Note: the PDK is modified. The flow below ran on IHP SG13G2 with a modified .lib file, in which the cells' delays, pin capacitances and power were randomly rescaled. The results are therefore not those of the original IHP SG13G2. The other PDK files (.lef, .gds, wire RC) are unchanged.

## src/rtl/apu_link_pkg.sv

```systemverilog
// Shared definitions for the nibble-encoded APU register link: the byte layout,
// the encoder, and the default clock/baud values that the receiver also uses.
package apu_link_pkg;

  localparam int DEF_CLK_HZ = 12_000_000;
  localparam int DEF_BAUD   = 9_600;

  // Nibble-byte layout: {0, addr[1:0], hi, nib[3:0]}
  localparam int ADDR_MSB = 6;
  localparam int ADDR_LSB = 5;
  localparam int HI_BIT   = 4;
  localparam int NIB_MSB  = 3;

  typedef enum logic [1:0] {TX_IDLE, TX_START, TX_DATA, TX_STOP} tx_state_e;
  typedef enum logic [1:0] {WR_IDLE, WR_BYTE0, WR_BYTE1} wr_state_e;

  function automatic logic [7:0] encode_nibble(input logic [1:0] addr, input logic hi,
                                               input logic [3:0] nib);
    logic [7:0] b;
    b                   = '0;
    b[ADDR_MSB:ADDR_LSB] = addr;
    b[HI_BIT]            = hi;
    b[NIB_MSB:0]         = nib;
    return b;
  endfunction

endpackage

```

## src/rtl/apu_reg_uart_tx_if.sv

```systemverilog
// Register-write handshake between a host and the APU link transmitter.
interface apu_reg_uart_tx_if;
  logic       wr_valid;
  logic [1:0] wr_addr;
  logic [7:0] wr_data;
  logic       wr_ready;

  modport master (output wr_valid, wr_addr, wr_data, input wr_ready);
  modport slave  (input wr_valid, wr_addr, wr_data, output wr_ready);
endinterface

```

## src/rtl/uart_tx_byte.sv

```systemverilog
// Generic 8N1/8N2 byte serializer. A load is taken while idle or on the final
// stop-bit clock, so consecutive bytes can be sent with no idle gap.
module uart_tx_byte
  import apu_link_pkg::*;
#(
  parameter int BAUD_DIV  = 1250,
  parameter int STOP_BITS = 1
) (
  input  logic       clk,
  input  logic       rst_n,
  input  logic       load,
  input  logic [7:0] data,
  output logic       ready,
  output logic       done,
  output logic       tx
);

  localparam int CNT_W = $clog2(BAUD_DIV);

  tx_state_e        state;
  logic [CNT_W-1:0] baud_cnt;
  logic [2:0]       bit_idx;
  logic [7:0]       shift;
  logic             bit_end;

  assign bit_end = (baud_cnt == CNT_W'(BAUD_DIV - 1));
  assign ready   = (state == TX_IDLE);
  // done marks the last clock of the last stop bit; a chained load lands here.
  assign done    = (state == TX_STOP) && bit_end && (bit_idx == 3'(STOP_BITS - 1));

  // NOTE: sequential state uses non-blocking assignments so every register sees pre-edge values.
  always_ff @(posedge clk) begin
    if (!rst_n) begin
      state    <= TX_IDLE;
      tx       <= 1'b1;
      baud_cnt <= '0;
      bit_idx  <= '0;
      shift    <= '0;
    end else if (load && (ready || done)) begin
      state    <= TX_START;
      tx       <= 1'b0;
      shift    <= data;
      baud_cnt <= '0;
      bit_idx  <= '0;
    end else begin
      case (state)
        TX_IDLE: tx <= 1'b1;
        TX_START: begin
          if (bit_end) begin
            baud_cnt <= '0;
            bit_idx  <= '0;
            state    <= TX_DATA;
            tx       <= shift[0];
          end else baud_cnt <= baud_cnt + CNT_W'(1);
        end
        TX_DATA: begin
          if (bit_end) begin
            baud_cnt <= '0;
            if (bit_idx == 3'd7) begin
              bit_idx <= '0;
              state   <= TX_STOP;
              tx      <= 1'b1;
            end else begin
              bit_idx <= bit_idx + 3'd1;
              tx      <= shift[bit_idx + 3'd1];
            end
          end else baud_cnt <= baud_cnt + CNT_W'(1);
        end
        TX_STOP: begin
          if (bit_end) begin
            baud_cnt <= '0;
            if (done) state <= TX_IDLE;
            else      bit_idx <= bit_idx + 3'd1;
          end else baud_cnt <= baud_cnt + CNT_W'(1);
        end
        default: state <= TX_IDLE;
      endcase
    end
  end

endmodule

```

## src/rtl/apu_reg_uart_tx.sv

```systemverilog
// APU register-write transmitter: accepts one (addr, data) write and sends it
// as two nibble bytes, low nibble first, through a shared byte serializer.
module apu_reg_uart_tx
  import apu_link_pkg::*;
#(
  parameter int CLK_HZ    = DEF_CLK_HZ,
  parameter int BAUD      = DEF_BAUD,
  parameter int STOP_BITS = 1
) (
  input  logic                clk,
  input  logic                rst_n,
  apu_reg_uart_tx_if.slave    wr,
  output logic                tx,
  output logic                busy,
  output logic                done
);

  localparam int BAUD_DIV = CLK_HZ / BAUD;

  if (BAUD_DIV < 2) begin : g_bad_div
    $error("apu_reg_uart_tx: CLK_HZ/BAUD must be at least 2");
  end
  if (STOP_BITS < 1 || STOP_BITS > 2) begin : g_bad_stop
    $error("apu_reg_uart_tx: STOP_BITS must be 1 or 2");
  end

  wr_state_e  state;
  logic       ready_q;
  logic [1:0] addr_q;
  logic [3:0] hi_nib_q;
  logic       accept;
  logic       load;
  logic [7:0] byte_data;
  logic       byte_ready;
  logic       byte_done;

  assign wr.wr_ready = ready_q;
  assign accept      = wr.wr_valid && ready_q && byte_ready;

  // NOTE: every always_comb output gets a default first, so no path can infer a latch.
  always_comb begin
    load      = 1'b0;
    byte_data = encode_nibble(wr.wr_addr, 1'b0, wr.wr_data[3:0]);
    case (state)
      WR_IDLE:  load = accept;
      WR_BYTE0: begin
        load      = byte_done;
        byte_data = encode_nibble(addr_q, 1'b1, hi_nib_q);
      end
      default: load = 1'b0;
    endcase
  end

  always_ff @(posedge clk) begin
    if (!rst_n) begin
      state    <= WR_IDLE;
      ready_q  <= 1'b1;
      busy     <= 1'b0;
      done     <= 1'b0;
      addr_q   <= '0;
      hi_nib_q <= '0;
    end else begin
      done <= 1'b0;
      case (state)
        WR_IDLE: begin
          if (accept) begin
            state    <= WR_BYTE0;
            ready_q  <= 1'b0;
            busy     <= 1'b1;
            addr_q   <= wr.wr_addr;
            hi_nib_q <= wr.wr_data[7:4];
          end
        end
        WR_BYTE0: if (byte_done) state <= WR_BYTE1;
        WR_BYTE1: begin
          if (byte_done) begin
            state   <= WR_IDLE;
            ready_q <= 1'b1;
            busy    <= 1'b0;
            done    <= 1'b1;
          end
        end
        default: state <= WR_IDLE;
      endcase
    end
  end

  uart_tx_byte #(
    .BAUD_DIV  (BAUD_DIV),
    .STOP_BITS (STOP_BITS)
  ) u_byte (
    .clk   (clk),
    .rst_n (rst_n),
    .load  (load),
    .data  (byte_data),
    .ready (byte_ready),
    .done  (byte_done),
    .tx    (tx)
  );

endmodule
```

## src/flat_wrapper.sv

```systemverilog
// flat-port wrapper written by rule: the top's interface ports become plain ports
module apu_reg_uart_tx_flat import apu_link_pkg::*;
#(
  parameter int CLK_HZ    = DEF_CLK_HZ,
  parameter int BAUD      = DEF_BAUD,
  parameter int STOP_BITS = 1
)
  (clk, rst_n, tx, busy, done, wr_wr_valid, wr_wr_addr, wr_wr_data, wr_wr_ready);
  apu_reg_uart_tx_if wr_i ();
  input  logic clk;
  input  logic rst_n;
  output logic tx;
  output logic busy;
  output logic done;
  input wire logic [$bits(wr_i.wr_valid)-1:0] wr_wr_valid;
  input wire logic [$bits(wr_i.wr_addr)-1:0] wr_wr_addr;
  input wire logic [$bits(wr_i.wr_data)-1:0] wr_wr_data;
  output wire logic [$bits(wr_i.wr_ready)-1:0] wr_wr_ready;
  assign wr_i.wr_valid = wr_wr_valid;
  assign wr_i.wr_addr = wr_wr_addr;
  assign wr_i.wr_data = wr_wr_data;
  assign wr_wr_ready = wr_i.wr_ready;
  apu_reg_uart_tx #(.CLK_HZ(CLK_HZ), .BAUD(BAUD), .STOP_BITS(STOP_BITS)) u_core (.clk(clk), .rst_n(rst_n), .wr(wr_i), .tx(tx), .busy(busy), .done(done));
endmodule
```

## config.mk

```make
export PLATFORM = ihp-sg13g2
export DESIGN_NAME = apu_reg_uart_tx_flat
export DESIGN_NICKNAME = d
export VERILOG_FILES = /design/src/rtl/apu_link_pkg.sv /design/src/rtl/apu_reg_uart_tx_if.sv /design/src/rtl/uart_tx_byte.sv /design/src/rtl/apu_reg_uart_tx.sv /design/src/flat_wrapper.sv
export SDC_FILE = /design/constraint.sdc
export NUM_CORES = 1
export LEC_CHECK = 0
export ABC_AREA = 1
export BUFFER_PORTS_ARGS = -buffer_cell sg13g2_buf_2
export CAP_MARGIN = 20
export CORE_MARGIN = 24
export CORE_UTILIZATION = 35
export DETAILED_ROUTE_END_ITERATION = 6
export GPL_ROUTABILITY_DRIVEN = 0
export LIB_FILES = /design/modified/sg13g2_stdcell_typ_1p20V_25C.lib
export SKIP_LAST_GASP = 1
export SYNTH_ARGS = -nofsm -noshare
export SYNTH_HDL_FRONTEND = slang
export SYNTH_SLANG_ARGS = --single-unit
```

## constraint.sdc

```tcl
create_clock -name clk -period 2.1 [get_ports clk]
set_input_delay 0.42 -clock clk [delete_from_list [all_inputs] [get_ports clk]]
set_output_delay 0.42 -clock clk [all_outputs]
set_load 0.01 [all_outputs]
```

## ihp-sg13g2_excerpts/config.mk

```make
# Excerpt of ihp-sg13g2/config.mk
# A value set with ?= is a default, which the design's own settings replace.
export DONT_USE_CELLS += \
sg13g2_lgcp_1 \
sg13g2_sighold \
sg13g2_slgcp_1 \
sg13g2_dfrbp_2
export IO_PLACER_V ?= Metal2
export IO_PLACER_H ?= Metal3
export CORE_MARGIN ?= 17.5
export PLACE_DENSITY ?= 0.65
export MIN_ROUTING_LAYER    ?= Metal2
export MAX_ROUTING_LAYER    ?= Metal5
```

## ihp-sg13g2_excerpts/tech.lef

```lef
# Excerpt of ihp-sg13g2/lef/sg13g2_tech.lef
LAYER Metal2
  TYPE ROUTING ;
  DIRECTION VERTICAL ;
  PITCH 0.48 ;
  WIDTH 0.20 ;
END Metal2
LAYER Metal3
  TYPE ROUTING ;
  DIRECTION HORIZONTAL ;
  PITCH 0.42 ;
  WIDTH 0.20 ;
END Metal3
LAYER Metal4
  TYPE ROUTING ;
  DIRECTION VERTICAL ;
  PITCH 0.48 ;
  WIDTH 0.20 ;
END Metal4
LAYER Metal5
  TYPE ROUTING ;
  DIRECTION HORIZONTAL ;
  PITCH 0.42 ;
  WIDTH 0.20 ;
END Metal5
# Excerpt of ihp-sg13g2/lef/sg13g2_stdcell.lef
SITE CoreSite
  CLASS CORE ;
  SIZE 0.48 BY 3.78 ;
END CoreSite
```

## ihp-sg13g2_excerpts/setRC.tcl

```tcl
# Excerpt of ihp-sg13g2/setRC.tcl
# kohm/um and pF/um, for estimates until the routed wires are extracted.
set_layer_rc -layer Metal2 -resistance 2.53519E-03 -capacitance 1.69121E-04
set_layer_rc -layer Metal3 -resistance 1.54329E-03 -capacitance 1.82832E-04
set_layer_rc -layer Metal4 -resistance 6.31424E-04 -capacitance 1.66454E-04
set_layer_rc -layer Metal5 -resistance 6.84051E-04 -capacitance 8.57431E-05
set_wire_rc -signal -resistance 2.07259E-03 -capacitance 1.73072E-04
set_wire_rc -clock -resistance 2.48603E-03 -capacitance 1.44812E-04
```

## ihp-sg13g2_excerpts/modified/cells.lib

```liberty
/* modified .lib (not the original values) */
/* Excerpt of the modified library that the flow read. Cells: for some kinds of gate, the type with
   the most instances after synthesis of run 1. It also covers part of the worst setup path after
   synthesis of run 1. Some of that path's arcs have their delay table, with only the index points
   near the path's slews and loads. Of an arc's conditions, only those that set its delay on the
   path are kept. Further tables are examples, with their first few index points only. Other cells,
   attributes and tables are omitted. */
/* /design/modified/sg13g2_stdcell_typ_1p20V_25C.lib (modified) */
library (sg13g2_stdcell_typ_1p20V_25C) {
  delay_model : table_lookup;
  capacitive_load_unit (1,pf);
  leakage_power_unit : "1pW";
  time_unit : "1ns";
  voltage_unit : "1V";
  input_threshold_pct_fall : 50;
  input_threshold_pct_rise : 50;
  nom_voltage : 1.2;
  output_threshold_pct_fall : 50;
  output_threshold_pct_rise : 50;
  slew_lower_threshold_pct_fall : 20;
  slew_lower_threshold_pct_rise : 20;
  slew_upper_threshold_pct_fall : 80;
  slew_upper_threshold_pct_rise : 80;
  power_lut_template (POWER_7x7ds1) {
    variable_1 : input_transition_time;
    variable_2 : total_output_net_capacitance;
  }
  lu_table_template (TIMING_DELAY_7x7ds1) {
    variable_1 : input_net_transition;
    variable_2 : total_output_net_capacitance;
  }
  power_lut_template (passive_POWER_7x1ds1) {
    variable_1 : input_transition_time;
  }
  cell (sg13g2_a21oi_1) {
    area : 9.072;
    cell_leakage_power : 121.346;
    pin (Y) {
      direction : "output";
      function : "!((A1*A2)+B1)";
      internal_power () {
        related_pin : "B1";
        rise_power (POWER_7x7ds1) {
          index_1 ("0.0186, 0.0966");
          index_2 ("0.001, 0.0234, 0.039");
          values ( \
            "0.00235911, 0.00282981, 0.00278639", \
            "0.00229658, 0.00256801, 0.00261854" \
          );
        }
      }
    }
    pin (A1) {
      direction : "input";
      capacitance : 0.00280295;
    }
    pin (A2) {
      direction : "input";
      capacitance : 0.00283603;
    }
    pin (B1) {
      direction : "input";
      capacitance : 0.00267681;
    }
  }
  cell (sg13g2_a21oi_2) {
    area : 14.5152;
    pin (Y) {
      direction : "output";
      function : "!((A1*A2)+B1)";
      timing () {
        related_pin : "B1";
        timing_sense : negative_unate;
        timing_type : combinational;
        when : "(A1 * !A2)";
        cell_rise (TIMING_DELAY_7x7ds1) {
          index_1 ("0.0186, 0.0966");
          index_2 ("0.001, 0.0468");
          values ( \
            "0.0470331, 0.207322", \
            "0.0772835, 0.248548" \
          );
        }
        cell_fall (TIMING_DELAY_7x7ds1) {
          index_1 ("0.0186, 0.0966, 0.174");
          index_2 ("0.001, 0.0468");
          values ( \
            "0.0234475, 0.0864745", \
            "0.046171, 0.140386", \
            "0.0582589, 0.180627" \
          );
        }
      }
    }
    pin (A1) {
      direction : "input";
      capacitance : 0.00540613;
    }
    pin (A2) {
      direction : "input";
      capacitance : 0.00565466;
    }
    pin (B1) {
      direction : "input";
      capacitance : 0.0052453;
    }
  }
  cell (sg13g2_and3_1) {
    area : 12.7008;
    cell_leakage_power : 98.2635;
    pin (X) {
      direction : "output";
      function : "(A*B*C)";
      timing () {
        related_pin : "A";
        timing_sense : positive_unate;
        timing_type : combinational;
        cell_rise (TIMING_DELAY_7x7ds1) {
          index_1 ("0.0186, 0.0966");
          index_2 ("0.001, 0.0234, 0.039");
          values ( \
            "0.125861, 0.231711, 0.293259", \
            "0.17038, 0.276945, 0.338897" \
          );
        }
      }
    }
    pin (A) {
      direction : "input";
      capacitance : 0.00289072;
    }
    pin (B) {
      direction : "input";
      capacitance : 0.00286643;
    }
    pin (C) {
      direction : "input";
      capacitance : 0.00287563;
    }
  }
  cell (sg13g2_buf_1) {
    area : 7.2576;
    cell_leakage_power : 141.206;
    pin (X) {
      direction : "output";
      function : "A";
    }
    pin (A) {
      direction : "input";
      capacitance : 0.00219549;
    }
  }
  cell (sg13g2_buf_8) {
    area : 23.5872;
    pin (X) {
      direction : "output";
      function : "A";
      timing () {
        related_pin : "A";
        timing_sense : positive_unate;
        timing_type : combinational;
        cell_fall (TIMING_DELAY_7x7ds1) {
          index_1 ("0.0186, 0.0966");
          index_2 ("0.001, 0.1872");
          values ( \
            "0.0907788, 0.185161", \
            "0.144285, 0.240409" \
          );
        }
      }
    }
    pin (A) {
      direction : "input";
      capacitance : 0.00830881;
    }
  }
  cell (sg13g2_dfrbpq_1) {
    area : 48.9888;
    cell_leakage_power : 316.52;
    pin (Q) {
      direction : "output";
      function : "IQ";
      timing () {
        related_pin : "CLK";
        timing_sense : non_unate;
        timing_type : rising_edge;
        cell_rise (TIMING_DELAY_7x7ds1) {
          index_1 ("0.0186, 0.0966");
          index_2 ("0.001, 0.0234, 0.039, 0.0648");
          values ( \
            "0.234468, 0.332334, 0.397308, 0.505113", \
            "0.290824, 0.389553, 0.454701, 0.561969" \
          );
        }
      }
    }
    pin (CLK) {
      direction : "input";
      capacitance : 0.00216035;
      internal_power () {
        rise_power (passive_POWER_7x1ds1) {
          index_1 ("0.0186, 0.0966");
          values ( \
            "0.0145818, 0.0140719" \
          );
        }
      }
    }
    pin (D) {
      direction : "input";
      capacitance : 0.0011073;
    }
    pin (RESET_B) {
      direction : "input";
      capacitance : 0.00396759;
    }
    ff (IQ,IQN) {
      clear : "RESET_B'";
      clocked_on : "CLK";
      next_state : "D";
    }
  }
  cell (sg13g2_inv_1) {
    area : 5.4432;
    cell_leakage_power : 66.7834;
    pin (Y) {
      direction : "output";
      function : "!(A)";
    }
    pin (A) {
      direction : "input";
      capacitance : 0.0029248;
    }
  }
  cell (sg13g2_inv_4) {
    area : 10.8864;
    pin (Y) {
      direction : "output";
      function : "!(A)";
      timing () {
        related_pin : "A";
        timing_sense : negative_unate;
        timing_type : combinational;
        cell_fall (TIMING_DELAY_7x7ds1) {
          index_1 ("0.0966, 0.174");
          index_2 ("0.001, 0.0936");
          values ( \
            "0.0537269, 0.197697", \
            "0.067089, 0.254733" \
          );
        }
      }
    }
    pin (A) {
      direction : "input";
      capacitance : 0.0114455;
    }
  }
  cell (sg13g2_nand2_1) {
    area : 7.2576;
    cell_leakage_power : 109.682;
    pin (Y) {
      direction : "output";
      function : "!(A*B)";
    }
    pin (A) {
      direction : "input";
      capacitance : 0.00277049;
    }
    pin (B) {
      direction : "input";
      capacitance : 0.002859;
    }
  }
  cell (sg13g2_nand3_1) {
    area : 9.072;
    pin (Y) {
      direction : "output";
      function : "!(A*B*C)";
      timing () {
        related_pin : "A";
        timing_sense : negative_unate;
        timing_type : combinational;
        cell_fall (TIMING_DELAY_7x7ds1) {
          index_1 ("0.0186, 0.0966");
          index_2 ("0.001, 0.0234");
          values ( \
            "0.0641372, 0.263155", \
            "0.101354, 0.316938" \
          );
        }
      }
    }
    pin (A) {
      direction : "input";
      capacitance : 0.00276458;
    }
    pin (B) {
      direction : "input";
      capacitance : 0.00288911;
    }
    pin (C) {
      direction : "input";
      capacitance : 0.00286;
    }
  }
  cell (sg13g2_nor2_1) {
    area : 7.2576;
    cell_leakage_power : 67.9973;
    pin (Y) {
      direction : "output";
      function : "!(A+B)";
      internal_power () {
        related_pin : "B";
        rise_power (POWER_7x7ds1) {
          index_1 ("0.0186, 0.0966, 0.174");
          index_2 ("0.001, 0.0234, 0.039");
          values ( \
            "0.0037573, 0.00446007, 0.00446429", \
            "0.00361699, 0.00403401, 0.00409376", \
            "0.00387618, 0.00399681, 0.00402883" \
          );
        }
      }
    }
    pin (A) {
      direction : "input";
      capacitance : 0.00328393;
    }
    pin (B) {
      direction : "input";
      capacitance : 0.00315258;
    }
  }
  cell (sg13g2_nor3_2) {
    area : 16.3296;
    pin (Y) {
      direction : "output";
      function : "!(A+B+C)";
      timing () {
        related_pin : "A";
        timing_sense : negative_unate;
        timing_type : combinational;
        cell_rise (TIMING_DELAY_7x7ds1) {
          index_1 ("0.174, 0.3294, 0.6408");
          index_2 ("0.001, 0.0468");
          values ( \
            "0.125143, 0.368913", \
            "0.146528, 0.413595", \
            "0.170003, 0.488116" \
          );
        }
      }
    }
    pin (A) {
      direction : "input";
      capacitance : 0.00622047;
    }
    pin (B) {
      direction : "input";
      capacitance : 0.00621194;
    }
    pin (C) {
      direction : "input";
      capacitance : 0.0060176;
    }
  }
  cell (sg13g2_o21ai_1) {
    area : 9.072;
    cell_leakage_power : 102.578;
    pin (Y) {
      direction : "output";
      function : "!((A1+A2)*B1)";
      timing () {
        related_pin : "A1";
        timing_sense : negative_unate;
        timing_type : combinational;
        cell_rise (TIMING_DELAY_7x7ds1) {
          index_1 ("0.0186, 0.0966");
          index_2 ("0.001, 0.0234");
          values ( \
            "0.100262, 0.33544", \
            "0.143022, 0.384048" \
          );
        }
      }
    }
    pin (A1) {
      direction : "input";
      capacitance : 0.00364127;
    }
    pin (A2) {
      direction : "input";
      capacitance : 0.00360785;
    }
    pin (B1) {
      direction : "input";
      capacitance : 0.0034664;
    }
  }
  cell (sg13g2_tiehi) {
    area : 7.2576;
    cell_leakage_power : 57.4854;
    pin (L_HI) {
      direction : "output";
      function : "1";
    }
  }
  cell (sg13g2_xnor2_1) {
    area : 14.5152;
    cell_leakage_power : 260.988;
    pin (Y) {
      direction : "output";
      function : "!(A^B)";
      timing () {
        related_pin : "A";
        timing_sense : non_unate;
        timing_type : combinational;
        cell_rise (TIMING_DELAY_7x7ds1) {
          index_1 ("0.0186, 0.0966");
          index_2 ("0.001, 0.0234");
          values ( \
            "0.0674512, 0.231155", \
            "0.101603, 0.271043" \
          );
        }
      }
    }
    pin (A) {
      direction : "input";
      capacitance : 0.00556557;
    }
    pin (B) {
      direction : "input";
      capacitance : 0.00503743;
    }
  }
}
```

Results with the modified .lib:
### The excerpt's cells in the synthesized netlist of run 1

Cells by type:

| cell type | count | area of all instances (µm²) |
|---|---|---|
| nor2_1 | 38 | 275.8 |
| dfrbpq_1 | 35 | 1714.6 |
| inv_1 | 33 | 179.6 |
| nand2_1 | 26 | 188.7 |
| a21oi_1 | 22 | 199.6 |
| nand3_1 | 12 | 108.9 |
| o21ai_1 | 9 | 81.6 |
| a21oi_2 | 6 | 87.1 |
| buf_1 | 3 | 21.8 |
| buf_8 | 2 | 47.2 |
| nor3_2 | 2 | 32.7 |
| xnor2_1 | 1 | 14.5 |
| and3_1 | 1 | 12.7 |
| inv_4 | 1 | 10.9 |
| tiehi | 1 | 7.3 |
| types not in the excerpt (11) | 49 | 475.3 |
| total | 241 | 3458.2 |

### Slew, load and delay along the worst setup path after synthesis of run 1

No wires, ideal clock.

| launch | value |
|---|---|
| path kind | flip-flop to flip-flop |
| launch clock arrival | 0.0000 ns |

Arc by arc:

| cell type | pins | transitions | slew at the input (ns) | load (pF) | arc delay (ns) |
|---|---|---|---|---|---|
| dfrbpq_1 | CLK -> Q | rise -> rise | 0.0000 | 0.0266 | 0.3318 |
| inv_4 | A -> Y | rise -> fall | 0.1736 | 0.0152 | 0.0958 |
| nor2_2 | B -> Y | fall -> rise | 0.0700 | 0.0119 | 0.0936 |
| nand3_1 | A -> Y | rise -> fall | 0.0845 | 0.0156 | 0.2340 |
| nor3_2 | A -> Y | fall -> rise | 0.2258 | 0.0154 | 0.2113 |
| nor2_2 | B -> Y | rise -> fall | 0.1697 | 0.0213 | 0.1204 |
| buf_8 | A -> X | fall -> fall | 0.0837 | 0.0464 | 0.1588 |
| a21oi_2 | B1 -> Y | fall -> rise | 0.0500 | 0.0054 | 0.0749 |
| a21oi_2 | B1 -> Y | rise -> fall | 0.0666 | 0.0059 | 0.0462 |
| nor2_2 | B -> Y | fall -> rise | 0.0535 | 0.0011 | 0.0462 |

| end of the path | value |
|---|---|
| data arrival time | 1.4130 ns |
| data required time | 1.9124 ns |
| setup slack | 0.4994 ns |

Results with the modified .lib:
==> run metrics, run 1 <==
Commonest cells post-synth 38 x nor2_1, 35 x dfrbpq_1, 33 x inv_1; footprint of the multi-input gates 1460 sq um; Slew Viols, Final 0; max incr delay on CP 0.39 ns; FF+latch count, synth 35; Setup Viol. Count Final 0; layout overhead on the synthesized area 16.8%; CP Buf/Inv Count 2; initial antenna violation count 0; r2r startpoint u_core.u_byte.state[1]$_SDFFE_PP0P_; Clock Tree Root buf_4; total chip power 1.91 mW; Rows 25; Hold Path Stages 3; Starting Density 0.368; crit path DAT 2.05 ns; setup slack, reg-to-reg 0.21 ns; Tapcells 0; DR WL Metal3 2700 um; maximum clock frequency 0.528 GHz; DRT Pass-1 Iters 4; DRT Metal2 WL 3070 um; vias per cell 5.34; HPWL after DPL 4650 um; final clock skew 0.0111 ns; synthesized area 3460 sq um; ANT cells 0; top-count cell post-synth nor2_1; Layout fillers 620; htree depth 3; die area 21700 sq um; TritonCTS clock tree built; final wirelength 5860 um; max_slew headroom 0.866; largest net degree at the start of global routing 9; Main synth FF type dfrbpq_1; Hold Crit Class in -> reg; die height 147 um; clk sinks 35; fin crit share 0.902; hold_ws 0.322 ns; Vias 1665; Syn Area/Cell 14.3 sq um; post-synth cell types 26; share of layout cells above drive strength 1 0.154; top cell type's share of synthesized area 0.496; Worst R2R Path Depth 9; global-route wire length before repair 9780 um; worst setup margin 0.206 ns; core area 9390 sq um; clock buffer depth 2; wire length on Metal4 90 um; crit path launch type register; CP Max Fanout 8; Crit Path Category reg -> reg; Register Area 1710 sq um; RSZ-0062 raised after global routing false; CTS buffer count 9; final hold vios 0; Final #Nets 322; Antenna Violating Nets Remaining 0; leakage 333 nW; Post-CTS Setup Inserts 0; num ports 17; # hold bufs at CTS 0; critical path cell sequence inv_4 > nor2_2 > nand3_1 > nor3_2 > nor2_2 > buf_2 > a21oi_2 > a21oi_2 > nor2_2; hold path start wr_wr_data[4]; Mapped Cells 241; worst vdd ir 4.60 mV; port bufs 16; reg2reg end u_core.u_byte.shift[2]$_SDFFE_PN0P_; Synth area leaders dfrbpq_1 50%, nor2_1 8.0%, a21oi_1 5.8%; DR iter-0 viols 77; end of the worst hold path u_core.hi_nib_q[0]$_SDFFE_PN0P_; gr ovfl total 0; most frequent CP cell nor2_2; YS warnings 1; post-synth top area cell dfrbpq_1; worst slew pin tran 0.336 ns; CP delay by family, top simple AND/OR/NAND/NOR gates; status complete, no violations; Wirelength per Cell 18.8 um; crit path max-delay cell type dfrbpq_1; CTS clk-pin slew, worst paths 0.06 ns; Max Cap Violations 0; post-cts gate resize count 0; post-layout min period 1.89 ns; drt drc 0; Worst Setup End Kind register; pre-CTS setup slack 0.230 ns; clock latency on the worst-skew pair 0.34 ns; Global Route Usage Sum 0.0394; Seq/Total Area, Yosys 0.496; max-fanout violation count 0; die width 147 um; Worst EP required 2.26 ns; Final Core Density 0.430; Setup TNS Final 0 ns; vias in the first global route 1794; PwrDens 472 nW/um^2
metal layers:
layer   GRT usage  vias to the layer above  share of wire
Metal1          -                      916              -
Metal2     0.0923                      716           0.52
Metal3     0.0674                       31           0.46
Metal4   0.000635                        2          0.015
Metal5          0                        -        0.00051
cell type report:
type,instances,area share
Sequential cell,35,0.424
Tie cell,35,0.0629
Timing Repair Buffer,28,0.0588
Multi-Input combinational cell,164,0.362
Inverter,36,0.0507
Clock buffer,14,0.0413
worst reg2reg max path: cells and delay by family (launching register included):
| family | cells | stage delay [ns] |
|---|---|---|
| compound gates | 2 | 0.16 |
| simple gates | 5 | 0.79 |
| buf+inv | 2 | 0.35 |
| flops | 1 | 0.39 |
state kept, by name, summed over array words and instances, names as in the netlist, 2 cells and up:
signal,cells
u_core.addr_q,2
u_core.u_byte.shift,7
u_core.state,2
u_core.u_byte.bit_idx,3
u_core.hi_nib_q,4
u_core.u_byte.state,2
u_core.u_byte.baud_cnt,11
cell usage in the layout (no fill, tap or decap), drive strengths merged:
cell type   n
nand3b      1
nor2       45
and3        1
tiehi      35
o21ai       9
nor3       24
dfrbpq     35
nor4        5
nand2      28
a22oi       2
xnor2       1
inv        36
nand2b      1
nor2b       5
and2        1
nand4       1
a21oi      28
nand3      12
buf        42
logic make-up (layout without fill, tap and decap cells):
kind of cell / after synthesis / in the layout / share of synthesized area
AND/OR/NAND/NOR: 124 / 124 / 0.306
buffers and inverters: 41 / 78 / 0.0792
AO/OA/AOI/OAI: 39 / 39 / 0.113
flip-flops: 35 / 35 / 0.496
other: 1 / 35 / 0.00210
XOR/XNOR: 1 / 1 / 0.00420
how the worst max path moves through the flow:
stage | startpoint | cells after the start | slack, ns | to
6_report | u_core.u_byte.state[1]$_SDFFE_PP0P_ | 9 | 0.21 | u_core.u_byte.shift[2]$_SDFFE_PN0P_
5_1_grt | u_core.u_byte.baud_cnt[5]$_SDFFE_PP0P_ | 9 | 0.02 | u_core.u_byte.shift[6]$_SDFFE_PN0P_
4_1_cts | u_core.u_byte.state[1]$_SDFFE_PP0P_ | 8 | 0.19 | u_core.u_byte.baud_cnt[2]$_SDFFE_PP0P_
3_5_place_dp | u_core.u_byte.state[1]$_SDFFE_PP0P_ | 8 | 0.23 | u_core.u_byte.baud_cnt[4]$_SDFFE_PP0P_
3_3_place_gp | u_core.u_byte.baud_cnt[2]$_SDFFE_PP0P_ | 7 | 0.26 | u_core.u_byte.baud_cnt[5]$_SDFFE_PP0P_
2_1_floorplan | u_core.u_byte.state[1]$_SDFFE_PP0P_ | 9 | 0.50 | u_core.u_byte.shift[1]$_SDFFE_PN0P_
through the flow:
step,instances,instance area [sq um]
after global routing,312,4040
after global placement,298,3870
after detailed placement,298,3870
after CTS,312,4040
after floorplan,275,3710
final,312,4040
power by group:
part / switching (mW) / internal (mW)
clock: 0.142 / 0.291
combinational: 0.0982 / 0.0884
sequential: 0.0199 / 1.27
Note: power is estimated with default switching activity, not from simulation.
==> run 2: changes to the inputs <==
Clock period 2.1 ns to 2.4 ns, I/O delays scaled along.
Results with the modified .lib:
==> run 2 against run 1 <==
  * Die area unchanged
  * Sequential share of layout area rose by 0.52 points
  * Global-route usage increased by 0.12 points
  * Power decreased by 13%
  * Hold slack better by 0.059 ns
  * Clock-buffer cell count is the same
  * Clock power is 12% lower
==> run metrics, run 2 (synthesized netlist as in run 1, its figures left out) <==
crit path launch type register; Tapcells 0 (unchanged); # hold bufs at CTS 0 (unchanged); most common cell after layout, fill and taps aside nor2_1; Setup TNS Final 0 ns (unchanged); Antenna Violating Nets Remaining 0 (unchanged); Final Cell Area 3990 sq um (-1.2%); Regs by FF count u_core.u_byte.baud_cnt (11), u_core.u_byte.shift (7), u_core.hi_nib_q (4); final hold vios 0 (unchanged); num ports 17 (unchanged); CP Max Fanout 7 (-1); most frequent CP cell nor2_2; largest net degree at the start of global routing 9 (unchanged); global-route wire length before repair 9810 um (+0.22%); Slew Viols, Final 0 (unchanged); Starting Density 0.368 (unchanged); vias per cell 5.28 (-1.0%); gr ovfl total 0 (unchanged); total chip power 1.67 mW (-13%); crit path max-delay cell type dfrbpq_1; Final #Nets 316 (-1.9%); TritonCTS clock tree built; clk sinks 35 (unchanged); CTS buffer count 9 (unchanged); Final Core Density 0.425 (-0.00522); Clock Tree Root buf_4; Register Area 1710 sq um (unchanged); max_slew headroom 0.840 (-0.0258); htree depth 3 (unchanged); Worst EP required 2.57 ns (+0.31 ns); core area 9390 sq um (unchanged); clock buffer depth 2 (unchanged); maximum clock frequency 0.478 GHz (-9.4%); Largest register FFs 11 (unchanged); Global Route Usage Sum 0.0406 (+0.00125); ANT cells 0 (unchanged); Worst Setup End Kind register; layout overhead on the synthesized area 15.4%; max incr delay on CP 0.40 ns (about the same); share of layout cells above drive strength 1 0.147 (-0.00679); crit path DAT 2.26 ns (+0.21 ns); Max Cap Violations 0 (unchanged); die width 147 um (unchanged); post-layout min period 2.09 ns (+0.198 ns); CTS clk-pin slew, worst paths 0.06 ns (about the same); DR iter-0 viols 105 (+36%); clock latency on the worst-skew pair 0.35 ns (about the same); Post-CTS Setup Inserts 0 (unchanged); footprint of the multi-input gates 1460 sq um (unchanged); post-cts gate resize count 0 (unchanged); DRT Pass-1 Iters 4 (unchanged); drt drc 0 (unchanged); final wirelength 5870 um (+0.10%); Hold Crit Class in -> reg; Reg with most FFs u_core.u_byte.baud_cnt; worst slew pin tran 0.401 ns (+0.0646 ns); placed cell areas 3820 sq um (-1.3%); worst vdd ir 4.27 mV (-7.2%); Layout fillers 586 (-5.5%); die height 147 um (unchanged); CP delay by family, top simple AND/OR/NAND/NOR gates; CP Buf/Inv Count 2 (unchanged); Crit Path Category reg -> reg; hold_ws 0.380 ns (+0.0585 ns); critical path cell sequence inv_4 > nor2_2 > nand3_1 > nor3_2 > nor2_2 > nand2_2 > buf_1 > nor3_1; most frequent cells in the layout 38 x nor2_1, 35 x dfrbpq_1, 35 x tiehi, 33 x inv_1, 26 x nand2_1; Setup Viol. Count Final 0 (unchanged); vias in the first global route 1695 (-5.5%); fin crit share 0.871 (-0.0304); Vias 1616 (-2.9%); die area 21700 sq um (unchanged); status complete, no violations; leakage 342 nW (+2.5%); max-fanout violation count 0 (unchanged); PwrDens 418 nW/um^2 (-12%); port bufs 16 (unchanged); Wirelength per Cell 19.2 um (+2.1%); initial antenna violation count 0 (unchanged); final clock skew 0.00547 ns (-0.00558 ns); HPWL after DPL 4600 um (-1.1%); RSZ-0062 raised after global routing false; Rows 25 (unchanged)
-- run 2: cell count changes in the layout (fill, tap and decap cells not counted), sizes merged --
cell | previous run | this run
buf | 42 | 36
-- run 2: layer usage --
metal	global-route usage	wire length, um	vias up
Metal1	-	-	908
Metal2	0.101	3180	700
Metal3	0.0656	2650	8
Metal4	0	38	0
Metal5	0	0	-
-- run 2: path summary, 6_finish.rpt --
path / start / to / slack [ns] / cells after the start
worst min register to register: u_core.u_byte.shift[2]$_SDFFE_PN0P_ / u_core.u_byte.shift[2]$_SDFFE_PN0P_ / 0.45 / 2
worst min-delay path: wr_wr_data[6] / u_core.hi_nib_q[2]$_SDFFE_PN0P_ / 0.38 / 3
worst max-delay path: u_core.u_byte.state[1]$_SDFFE_PP0P_ / u_core.u_byte.baud_cnt[9]$_SDFFE_PP0P_ / 0.31 / 8
worst max register to register: u_core.u_byte.state[1]$_SDFFE_PP0P_ / u_core.u_byte.baud_cnt[9]$_SDFFE_PP0P_ / 0.31 / 8
-- run 2: area by class of cell --
cell class                 instances  share of cell area
tie                               35              0.0636
timing repair buffer              22              0.0473
multi-input combinational        164               0.366
inverter                          36              0.0514
clock buffer                      14              0.0418
sequential                        35               0.430
-- run 2: metrics by stage --
stage               worst slack (ns)  instances
floorplan                      0.799        275
finish                         0.309        306
detailed placement             0.363        292
global placement               0.472        292
CTS                            0.338        306
global route                   0.131        306
-- run 2: report_power, final --
part	internal (mW)	switching, mW
registers	1.11	0.0165
clock network	0.255	0.126
logic	0.0731	0.0864
total	1.44	0.229
-- run 2: worst register-to-register path, stage by stage, from the launching register on --
cell and delay, ns:
dfrbpq_1 0.40, inv_4 0.12, nor2_2 0.13, nand3_1 0.32, nor3_2 0.27, nor2_2 0.15, nand2_2 0.14, buf_1 0.28
nor3_1 0.11
